===== src/rtl/mbist_fail_logger.sv =====
// MBIST fail logger: captures failing compares of a march run into a FWFT FIFO with
// a saturating error count, sticky overflow and pass/fail. Optional: MBIST_FAIL_LOG_FIRST_EN.
module mbist_fail_logger #(
  parameter int AWIDTH = 4,
  parameter int DEPTH  = 8,
  parameter int CNT_W  = 8
) (
  input  logic              clk,
  input  logic              rst,
  input  logic              test_start,
  input  logic              test_done,
  input  logic              cmp_valid,
  input  logic              cmp_fail,
  input  logic [AWIDTH-1:0] cmp_addr,
  input  logic [2:0]        cmp_elem,
  input  logic              cmp_exp,
  input  logic              log_rd,
  output logic              log_valid,
  output logic [AWIDTH-1:0] log_addr,
  output logic [2:0]        log_elem,
  output logic              log_exp,
  output logic [CNT_W-1:0]  err_cnt,
  output logic              overflow,
  output logic              busy,
  output logic              done,
`ifdef MBIST_FAIL_LOG_FIRST_EN
  output logic [AWIDTH-1:0] first_addr,
  output logic [2:0]        first_elem,
`endif
  output logic              bist_status
);

  localparam int unsigned PW = $clog2(DEPTH);
  localparam logic [PW:0] FULL_CNT = (PW+1)'(DEPTH);

  typedef enum logic [1:0] {S_IDLE, S_RUN, S_DONE} state_e;

  typedef struct packed {
    logic [AWIDTH-1:0] addr;
    logic [2:0]        elem;
    logic              exp;
  } rec_t;

  state_e           state_q, state_d;
  logic [PW-1:0]    wr_ptr_q, wr_ptr_d, rd_ptr_q, rd_ptr_d;
  logic [PW:0]      count_q, count_d;
  logic [CNT_W-1:0] err_q, err_d;
  logic             ovf_q, ovf_d;
  logic             status_q, status_d;
  rec_t             mem_q [DEPTH];
  rec_t             head;

  logic accept_start, capture, pop, full, push, drop;

  always_comb begin
    state_d      = state_q;
    accept_start = 1'b0;
    capture      = 1'b0;
    case (state_q)
      S_IDLE, S_DONE: begin
        if (test_start) begin
          state_d      = S_RUN;
          accept_start = 1'b1;
        end
      end
      S_RUN: begin
        // A fail arriving with test_done still belongs to this run.
        capture = cmp_valid && cmp_fail;
        if (test_done) state_d = S_DONE;
      end
      default: state_d = S_IDLE;
    endcase
  end

  assign full = (count_q == FULL_CNT);
  assign pop  = log_rd && (count_q != '0);
  assign push = capture && (!full || pop);
  assign drop = capture && full && !pop;

  always_comb begin
    wr_ptr_d = wr_ptr_q;
    rd_ptr_d = rd_ptr_q;
    count_d  = count_q;
    err_d    = err_q;
    ovf_d    = ovf_q;
    status_d = status_q;
    if (accept_start) begin
      wr_ptr_d = '0;
      rd_ptr_d = '0;
      count_d  = '0;
      err_d    = '0;
      ovf_d    = 1'b0;
      status_d = 1'b0;
    end else begin
      if (push) wr_ptr_d = wr_ptr_q + PW'(1);
      if (pop)  rd_ptr_d = rd_ptr_q + PW'(1);
      count_d = count_q + (PW+1)'(push) - (PW+1)'(pop);
      if (capture && (err_q != '1)) err_d = err_q + CNT_W'(1);
      if (drop)    ovf_d    = 1'b1;
      if (capture) status_d = 1'b1;
    end
  end

  // NOTE: sequential state uses non-blocking assignments so every register samples
  // pre-edge values; next-state logic above uses blocking assignments in always_comb.
  always_ff @(posedge clk or negedge rst) begin
    if (!rst) begin
      state_q  <= S_IDLE;
      wr_ptr_q <= '0;
      rd_ptr_q <= '0;
      count_q  <= '0;
      err_q    <= '0;
      ovf_q    <= 1'b0;
      status_q <= 1'b0;
    end else begin
      state_q  <= state_d;
      wr_ptr_q <= wr_ptr_d;
      rd_ptr_q <= rd_ptr_d;
      count_q  <= count_d;
      err_q    <= err_d;
      ovf_q    <= ovf_d;
      status_q <= status_d;
    end
  end

  // NOTE: the log storage is deliberately not reset; its contents are only visible
  // through log_valid-gated outputs, so reset costs nothing functionally.
  always_ff @(posedge clk) begin
    if (push) mem_q[wr_ptr_q] <= '{addr: cmp_addr, elem: cmp_elem, exp: cmp_exp};
  end

  assign head        = mem_q[rd_ptr_q];
  assign log_valid   = (count_q != '0);
  assign log_addr    = log_valid ? head.addr : '0;
  assign log_elem    = log_valid ? head.elem : '0;
  assign log_exp     = log_valid ? head.exp  : 1'b0;
  assign err_cnt     = err_q;
  assign overflow    = ovf_q;
  assign bist_status = status_q;
  assign busy        = (state_q == S_RUN);
  assign done        = (state_q == S_DONE);

`ifdef MBIST_FAIL_LOG_FIRST_EN
  logic [AWIDTH-1:0] first_addr_q, first_addr_d;
  logic [2:0]        first_elem_q, first_elem_d;

  // status_q low means no fail has been captured yet in this run.
  always_comb begin
    first_addr_d = first_addr_q;
    first_elem_d = first_elem_q;
    if (accept_start) begin
      first_addr_d = '0;
      first_elem_d = '0;
    end else if (capture && !status_q) begin
      first_addr_d = cmp_addr;
      first_elem_d = cmp_elem;
    end
  end

  always_ff @(posedge clk or negedge rst) begin
    if (!rst) begin
      first_addr_q <= '0;
      first_elem_q <= '0;
    end else begin
      first_addr_q <= first_addr_d;
      first_elem_q <= first_elem_d;
    end
  end

  assign first_addr = first_addr_q;
  assign first_elem = first_elem_q;
`endif

endmodule


===== config.mk =====
export PLATFORM = asap7
export DESIGN_NAME = mbist_fail_logger
export DESIGN_NICKNAME = d
export VERILOG_FILES = /design/src/rtl/mbist_fail_logger.sv
export SDC_FILE = /design/constraint.sdc
export NUM_CORES = 1
export LEC_CHECK = 0
export BUFFER_PORTS_ARGS = -buffer_cell BUFx2_ASAP7_75t_R
export CAP_MARGIN = 20
export CORE_UTILIZATION = 54
export CORNER = TC
export CTS_BUF_LIST = BUFx4_ASAP7_75t_R BUFx8_ASAP7_75t_R
export DETAILED_ROUTE_END_ITERATION = 10
export PLACE_DENSITY = 0.75
export SETUP_SLACK_MARGIN = 20.0
export SLEW_MARGIN = 40
export SYNTH_ARGS = -nofsm -noshare
export SYNTH_HDL_FRONTEND = slang
export SYNTH_SLANG_ARGS = --single-unit
export TNS_END_PERCENT = 50

===== constraint.sdc =====
# times in ps, capacitances in fF
create_clock -name clk -period 910 [get_ports clk]
set_input_delay 0 -clock clk [delete_from_list [all_inputs] [get_ports clk]]
set_output_delay 0 -clock clk [all_outputs]
set_load 0.5 [all_outputs]

==> metrics, run 1 <==
status finished, final reports clean; number of fill cells a little over 600; share of post-route cells with drive strength above 1 37.7%; Final WS setup 503 ps; CTS Sinks 86; fraction of registers with async set/reset about a quarter; setup_tns 0 ps; Worst Max-Slew Pin Slew ~170 ps; hold wc startpoint cmp_elem[2]; sequential-to-total area share from yosys stat 42.7%; CTS Buffer Depth 2; DR vias 4,273; Cells after Synth 476; row count 39; Root Buffer BUFx4; Worst-Skew Late Latency 65 ps; post-layout min period 407 ps; final setup fails 0; Req. time, crit path between 900 and 1000 ps; drt wl/cell 1.86 µm; post-synthesis sequential element count 86; Initial Utilization approximately 56%; Ports 36; R2R setup slack between 500 and 600 ps; synthesized cell area about 63 µm²; clk_skew about 4.7 ps; post_cts resized 0; area leader, netlist DFFHQNx1; Die Height 12.8 µm; hold path depth 4; total iterations of the first detailed-routing run 3; Die W about 13 µm; syn_area_per_cell between 0.1 and 0.15 µm²; ANT nets after route 0; core footprint 114 µm²; Setup CP Type register to primary output; drt via density approximately 7; CP peak stage delay roughly 120 ps; FMAX about 2500 MHz; final net count 560; diodes inserted 0; Hold Path End mem_q[4][3]; most common cell after layout, fill and taps aside NAND2x1; cell at the slowest stage of the critical path DFFASRHQNx1; crit-path max FO 19; Max IR drop VDD 0.00316 V; CTS buffer count 9; largest net degree at the start of global routing roughly 70; Tot GR Track Use 8.92%; HPWL after detailed placement around 730 µm; register area 27.0 µm²; Pwr per Cell Area a little over 6000 mW/mm²; Worst Path Arrival slightly above 400 ps; Unique masters post-synth 33; Synth top area share between 20% and 30%; Final Max Slew Viols 0; RSZ-0062 raised after global routing false; CTS tree built; GPL Wtd Cong between 0.5 and 0.6; DRC errors left 0; commonest cells after routing, fill and taps aside NAND2x1, OA21x2, BUFx2, DFFHQNx1, INVx1; CTS H-tree depth 3; top post-synthesis cells by area DFFHQNx1, NAND2x1, DFFASRHQNx1; r2r worst-path depth 4; final period utilization ~45%; total wire length ~1200 µm; IO Port Bufs 35; worst slack at placement ~570 ps; first-pass GRT wire length 1880 µm; area occupied by multi-input gates approximately 30 µm²; Hold Crit Class primary input to register; Leak Pwr about 56 nW; crit path cell chain INVx1 > OA211x2 > OR3x1 > AND3x1 > BUFx2; FF-to-FF Start state_q[0]; maxcap violations 0; die area between 150 and 200 µm²; FF-to-FF End mem_q[4][6]; total grt overflow 0; Iter 0 DRT Violations 124; layout overhead on the synthesized area 10.0%; Synth Flop Type DFFHQNx1; postcts setup bufs 0; synth warn 1; vias in the first global route between 3,000 and 4,000; Worst Setup Start Kind register; Worst-path clk slew roughly 26 ps; Final Hold Viols 0; Crit. End Element primary output; Max transition margin 47.9%
-- flip-flops by register name, summed over array words and instances, names as in the netlist --
register     count
wr_ptr_q         3
bist_status      1
count_q          4
state_q          2
rd_ptr_q         3
err_cnt          8
overflow         1
mem_q           64
-- repair_timing --
item | in CTS | in global routing
setup endpoints to repair | 0 | 0
endpoints found under the hold margin | 103 | 2
hold buffers | 28 | 1
-- power by group --
group | total (mW) | internal (mW) | switching (mW)
Sequential | 0.171 | 0.145 | 0.0258
Clock | 0.0655 | 0.0284 | 0.0371
Combinational | 0.187 | 0.109 | 0.0782
-- cells in the mapped netlist (4+ instances only) --
master and instances:
NAND2x1 102, OA21x2 67, DFFHQNx1 64, INVx1 58, OA211x2 36, DFFASRHQNx1 22
OR3x1 22, AND3x1 13, BUFx2 13, AND2x2 9, BUFx6f 7, NOR2x1 7
OAI21x1 6, OR4x1 6, OR5x1 6, AO21x1 5, BUFx12f 5, XNOR2x2 4
-- cell type report --
type	instances	share of cell area [%]
Sequential cell	86	38.8
Clock buffer	12	1.97
Multi-Input combinational cell	299	42.7
Inverter	59	3.73
Tie cell	22	1.38
Timing Repair Buffer	67	7.75
Clock inverter	4	0.377
Tap cell	78	3.27
-- worst max-delay path, delay by kind of cell (launching register included) --
family	cells	cell delay, ps
DFF	1	121
buffers and inverters	2	97
and+or+nand+nor	2	52
AOI/OAI and AO/OA	1	69
-- cells by family (layout without fill, tap and decap cells) --
group | count (synthesis) | after routing | synth area share, %
buffers and inverters | 90 | 142 | 10.3
other | 1 | 22 | 0.0691
AOI/OAI and AO/OA | 122 | 122 | 21.0
adders and majority gates | 1 | 1 | 0.323
and+or+nand+nor | 170 | 170 | 24.2
DFF | 86 | 86 | 42.7
xor gates and xnor gates | 6 | 6 | 1.52
-- metal layers --
layer	track usage, %	routed length (µm)	part of all wire, %	vias to the layer above
M5	2.76	24	2.1	0
M1	-	-	-	1689
M7	0	0	0	-
M3	18.7	610	52	201
M6	0	0	0	0
M4	2.45	84	7.2	24
M2	19.5	447	38	2359
-- through the flow --
stage	area (µm²)	instances	power, mW	hold WS [ps]	utilization (%)
2_1_floorplan	64.2	497	0.324	-21.2	-
3_3_place_gp	65.2	580	0.351	18.2	57.4
3_5_place_dp	65.2	580	0.353	18.6	57.4
4_1_cts	68.9	624	0.418	0.171	60.6
5_1_grt	69.6	627	0.440	0.209	61.2
6_report	69.6	627	0.424	2.99	61.2
-- worst max-delay path by stage --
stage	start	to	cells after the start
4_1_cts	rd_ptr_q[1]	log_exp	5
3_3_place_gp	rd_ptr_q[1]	log_exp	5
5_1_grt	rd_ptr_q[1]	log_exp	5
3_5_place_dp	state_q[0]	mem_q[7][3]	4
2_1_floorplan	count_q[0]	count_q[2]	7
6_report	rd_ptr_q[1]	log_exp	5
(Power assumes the default switching activity.)
==> run 2, diff against run 1 <==
Settings changed: ABC_AREA set to 1, PLACE_DENSITY 0.75 to 0.77.
Clock period 910 ps to 367 ps, I/O delays scaled along.
==> metrics, run 2 <==
status finished, final reports clean; Pwr per Cell Area 15,600 mW/mm² (+160%); postcts setup bufs 0 (unchanged); Crit. End Element register; HPWL after detailed placement 850 µm (+16%); total wire length 1220 µm (+4.4%); Synth Flop Type DFFHQNx1; FMAX 3070 MHz; top post-synthesis cells by area DFFHQNx1, DFFASRHQNx1, AO21x1; maxcap violations 0 (unchanged); drt wl/cell 1.79 µm (-3.6%); FF-to-FF End mem_q[5][6]; CTS H-tree depth 3 (unchanged); post-layout min period approximately 330 ps; fraction of registers with async set/reset 25.6% (unchanged); IO Port Bufs 35 (unchanged); hold wc startpoint cmp_elem[2]; FF-to-FF Start count_q[2]; sequential-to-total area share from yosys stat 42.1% (-0.53 points); count leader, synth AO21x1; crit-path max FO 16 (-3); largest net degree at the start of global routing 26 (-62%); first-pass GRT wire length 1970 µm (+4.9%); final period utilization between 80 and 90%; Req. time, crit path 420 ps (-490 ps); Hold Path End mem_q[4][3]; vias in the first global route 4,260 (+7.5%); final net count 610 (+8.9%); ANT nets after route 0 (unchanged); Cells after Synth 503 (+5.7%); Worst Max-Slew Pin Slew 145 ps (-21.2 ps); Die W 12.9 µm (+0.53%); row count 40 (+2.6%); Worst-path clk slew 27 ps (about the same); syn_area_per_cell 0.127 µm² (-4.2%); Root Buffer BUFx4; Cells after DPL 624 (+7.6%); synth warn 1 (unchanged); DR vias 4,510 (+5.5%); CTS Sinks 86 (unchanged); commonest cells after routing, fill and taps aside AO21x1, BUFx2, DFFHQNx1; CTS Buffer Depth 2 (unchanged); Hold Crit Class primary input to register; DRC errors left 0 (unchanged); Iter 0 DRT Violations 135 (+8.9%); total grt overflow 0 (unchanged); Worst Setup Start Kind register; Tot GR Track Use 9.22% (+0.30 points); Finished Layout Cells 679 (+8.3%); CTS tree built; Worst-Skew Late Latency 65 ps (about the same); diodes inserted 0 (unchanged); final setup fails 0 (unchanged); Leak Pwr 56.5 nW (+0.75%); area leader, netlist DFFHQNx1; hold path depth 4 (unchanged); GPL Wtd Cong 0.571 (+7.0%); Max IR drop VDD 0.00837 V (+170%); Final Hold Viols 0 (unchanged); drt via density 6.64 (-2.5%); CTS buffer count 9 (unchanged); Synth top area share 29.1% (-0.37 points); R2R setup slack 41 ps (-522 ps); Final Max Slew Viols 0 (unchanged); Initial Utilization 54.7% (-0.98 points); RSZ-0062 raised after global routing false; largest register by flop count mem_q; Largest register FFs 64 (unchanged); die area 166 µm² (+1.1%); total iterations of the first detailed-routing run 4 (+1); r2r worst-path depth 9 (+5); post-synthesis sequential element count 86 (unchanged); synthesized cell area 64.1 µm² (+1.3%); setup_tns 0 ps (unchanged); share of post-route cells with drive strength above 1 26.2% (-11 points); Unique masters post-synth 28 (-15%); core footprint 117 µm² (+3.1%); Die Height 12.9 µm (+0.53%); Setup CP Type register to register; Ports 36 (unchanged); layout overhead on the synthesized area 13.7%; Worst Path Arrival 379 ps (-28 ps); Max transition margin 54.6% (+6.6 points); clk_skew 4.40 ps (-0.277 ps); most frequent cells after synthesis AO21x1, DFFHQNx1, INVx1
-- run 2: cell count changes after synthesis, sizes merged, moves of 6 or more --
cell	previous run	this run
AO21	5	74
AO221	0	10
AOI21	3	19
BUF	31	23
NAND2	103	60
NOR2	7	61
OA21	67	31
OA211	36	3
OAI21	6	12
OR3	22	31
OR4	7	0
OR5	6	0
-- run 2: routing by layer --
metal / routed length [µm] / global-route usage [%]
M4: 123 / 1.88
M2: 472 / 22.6
M6: 0 / 0
M3: 587 / 18.1
M7: 0 / 0
M5: 33 / 2.51
-- run 2: cell type report --
class,instances,area [µm²]
fill,596,44.4
multi-input combinational,329,32.1
sequential,86,27.0
timing repair buffer,82,6.09
inverter,64,2.86
tap,80,2.33
clock buffer,10,1.09
tie,22,0.962
clock inverter,6,0.452
-- run 2: timing repair --
action | 4_1_cts | 5_1_grt
hold buffers | 38 | 1
endpoints found under the hold margin | 96 | 5
resized for setup | 0 | 0
endpoints found under the setup margin | 0 | 0
-- run 2: how the worst max path moves through the flow --
stage / slack, ps / to / depth (start not counted) / startpoint
after floorplan: 49 / count_q[2] / 9 / count_q[1]
after global placement: 51 / mem_q[5][3] / 9 / count_q[1]
after detailed placement: 45 / mem_q[5][0] / 9 / count_q[1]
after CTS: 43 / log_addr[2] / 6 / rd_ptr_q[0]
after global routing: 31 / log_addr[2] / 6 / rd_ptr_q[0]
final: 41 / mem_q[5][6] / 9 / count_q[2]
-- run 2: where the power goes --
group          switching [mW]  internal (mW)  total [mW]
registers              0.0656          0.379       0.444
clock network          0.0988         0.0602       0.159
logic                   0.262          0.274       0.536
total                   0.426          0.713        1.14
-- run 2: critical path, cell delays in order, from the launching register on --
cell         delay [ps]
DFFASRHQNx1          83
NAND2x2              34
NOR2x2               17
NAND2x2              19
NAND2x2              20
BUFx3                31
OR3x1                30
BUFx3                33
NAND2x1              18
OA21x2               23
-- run 2: logic make-up (layout without fill, tap and decap cells) --
group	Yosys count	after routing	share of synthesized area, %
AOI/OAI and AO/OA	149	149	23.5
xor gates and xnor gates	3	3	0.751
adders and majority gates	1	1	0.318
buffers and inverters	87	162	7.76
DFF	86	86	42.1
other	1	22	0.0682
and+or+nand+nor	176	176	25.5
-- run 2: metrics by stage --
step	hold slack (ps)	util (%)	cell area [µm²]	power [mW]	setup WS, ps
detailed placement	16.2	58.4	68.5	0.979	44.9
finish	0.470	62.2	72.9	1.14	41.3
global route	0.0579	62.2	72.9	1.18	30.6
CTS	0.274	62.1	72.8	1.14	42.7
floorplan	-21.2	-	65.0	0.883	49.3
global placement	15.3	58.4	68.5	0.971	50.5
==> run 3, diff against run 2 <==
Settings changed: ABC_CLOCK_PERIOD_IN_PS set to 400, PLACE_DENSITY 0.77 to 0.75, SLEW_MARGIN 40 to 20.
Clock period 367 ps to 400 ps, I/O delays scaled along.
==> metrics, run 3 (synthesized netlist as in run 2, its figures left out) <==
post-layout min period between 300 and 400 ps; total iterations of the first detailed-routing run 4 (unchanged); Die W 12.9 µm (unchanged); largest register by flop count mem_q; maxcap violations 0 (unchanged); diodes inserted 0 (unchanged); Worst Setup Start Kind register; CP Launch Point rd_ptr_q[0]; Iter 0 DRT Violations 130 (-3.7%); Critical Path End log_addr[3]; Ports 36 (unchanged); CTS H-tree depth 3 (unchanged); layout overhead on the synthesized area 13.4%; final net count 608 (-0.33%); Initial Utilization 54.7% (unchanged); Root Buffer BUFx4; final period utilization around nine tenths; DRC errors left 0 (unchanged); die area 166 µm² (unchanged); largest net degree at the start of global routing 26 (unchanged); R2R setup slack 58 ps (+16 ps); Worst Max-Slew Pin Slew 145 ps (-0.784 ps); Leak Pwr 55.9 nW (-0.99%); clk_skew 3.42 ps (-0.988 ps); crit-path max FO 12 (-4); Max transition margin 54.8% (+0.25 points); Final Hold Viols 0 (unchanged); row count 40 (unchanged); FF-to-FF Start count_q[2]; IO Port Bufs 35 (unchanged); Req. time, crit path 400 ps (-20 ps); Largest register FFs 64 (unchanged); Hold WS 4.69 ps (+4.22 ps); Die Height 12.9 µm (unchanged); GPL Wtd Cong 0.556 (-2.7%); r2r worst-path depth 9 (unchanged); Max IR drop VDD 0.00735 V (-12%); CTS Buffer Depth 2 (unchanged); DR vias 4,508 (-0.044%); Worst-Skew Late Latency 64 ps (about the same); RSZ-0062 raised after global routing false; FF-to-FF End count_q[2]; ANT nets after route 0 (unchanged); CTS buffer count 9 (unchanged); setup_tns 0 ps (unchanged); status finished, final reports clean; CTS tree built; Hold Crit Class primary input to register; HPWL after detailed placement 832 µm (-2.1%); wire length on M2 473 µm (+0.21%); first-pass GRT wire length 1960 µm (-0.71%); total grt overflow 0 (unchanged); M3 WL 560 µm (-4.6%); total wire length 1180 µm (-3.1%); CTS Sinks 86 (unchanged); drt via density 6.67 (+0.40%); WL M4 119 µm (-3.3%); Final Max Slew Viols 0 (unchanged); Worst Path Arrival 354 ps (-25 ps); postcts setup bufs 0 (unchanged); core footprint 117 µm² (unchanged); Pwr per Cell Area 14,300 mW/mm² (-8.3%); Tot GR Track Use 9.11% (-0.11 points); worst slack at placement 55.8 ps (+10.9 ps); commonest cells after routing, fill and taps aside BUFx2, AO21x1, DFFHQNx1; most common cell after layout, fill and taps aside BUFx2; Crit. End Element primary output; final setup fails 0 (unchanged); drt wl/cell 1.74 µm (-2.7%); share of post-route cells with drive strength above 1 26.0% (-0.20 points); Final WS setup 45.7 ps (+4.44 ps); Setup CP Type register to primary output; FMAX roughly 2800 MHz; vias in the first global route 4,101 (-3.7%); Worst-path clk slew 25 ps (-2 ps)
[run 3: cell types whose count changed in the layout (fill, tap and decap cells not counted), sizes merged]
cell / delta
BUF: -1
INV: -2
[run 3: how the worst min path moves through the flow]
stage	slack (ps)	cells after the start	endpoint	startpoint
floorplan	-21	0	bist_status	rst
global placement	15	2	state_q[0]	test_done
detailed placement	15	2	state_q[0]	test_done
CTS	0.3	4	mem_q[4][1]	cmp_elem[0]
global route	4	5	bist_status	cmp_valid
finish	5	5	bist_status	cmp_valid
[run 3: layer usage]
layer,track usage (%),part of all wire (%)
M2,22.7,40
M5,2.66,2.2
M3,17.0,47
M6,0,0
M7,0,0
M4,2.41,10
[run 3: area by class of cell]
| type | instances | area, µm² |
|---|---|---|
| Inverter | 64 | 2.86 |
| Multi-Input combinational cell | 329 | 32.1 |
| Tap cell | 80 | 2.33 |
| Tie cell | 22 | 0.962 |
| Fill cell | 604 | 44.6 |
| Sequential cell | 86 | 27.0 |
| Timing Repair Buffer | 80 | 5.90 |
| Clock buffer | 11 | 1.20 |
| Clock inverter | 4 | 0.277 |
[run 3: power by group]
part | switching, mW | internal [mW] | total [mW]
Sequential | 0.0611 | 0.348 | 0.409
Clock | 0.0850 | 0.0570 | 0.142
Combinational | 0.240 | 0.251 | 0.492
Total | 0.386 | 0.656 | 1.04
[run 3: per-stage QoR]
step	instances	cell area, µm²	power (mW)	utilization [%]
global placement	621	68.2	0.891	58.2
global route	676	72.7	1.08	62.0
finish	676	72.7	1.04	62.0
floorplan	524	65.0	0.810	-
detailed placement	621	68.2	0.898	58.2
CTS	672	72.3	1.04	61.7
[run 3: what timing repair did]
| item | CTS | global route |
|---|---|---|
| gates resized for setup | 0 | 1 |
| endpoints found under the hold margin | 96 | 12 |
| setup endpoints to repair | 0 | 1 |
| hold buffers | 36 | 4 |
[run 3: worst max-delay path, cell delays in order (launching register included)]
cell         delay, ps
DFFASRHQNx1         65
INVx1               62
NOR2x2              46
NAND2x1             21
AND3x1              28
NAND2x1              9
OA211x2             35
BUFx2               20
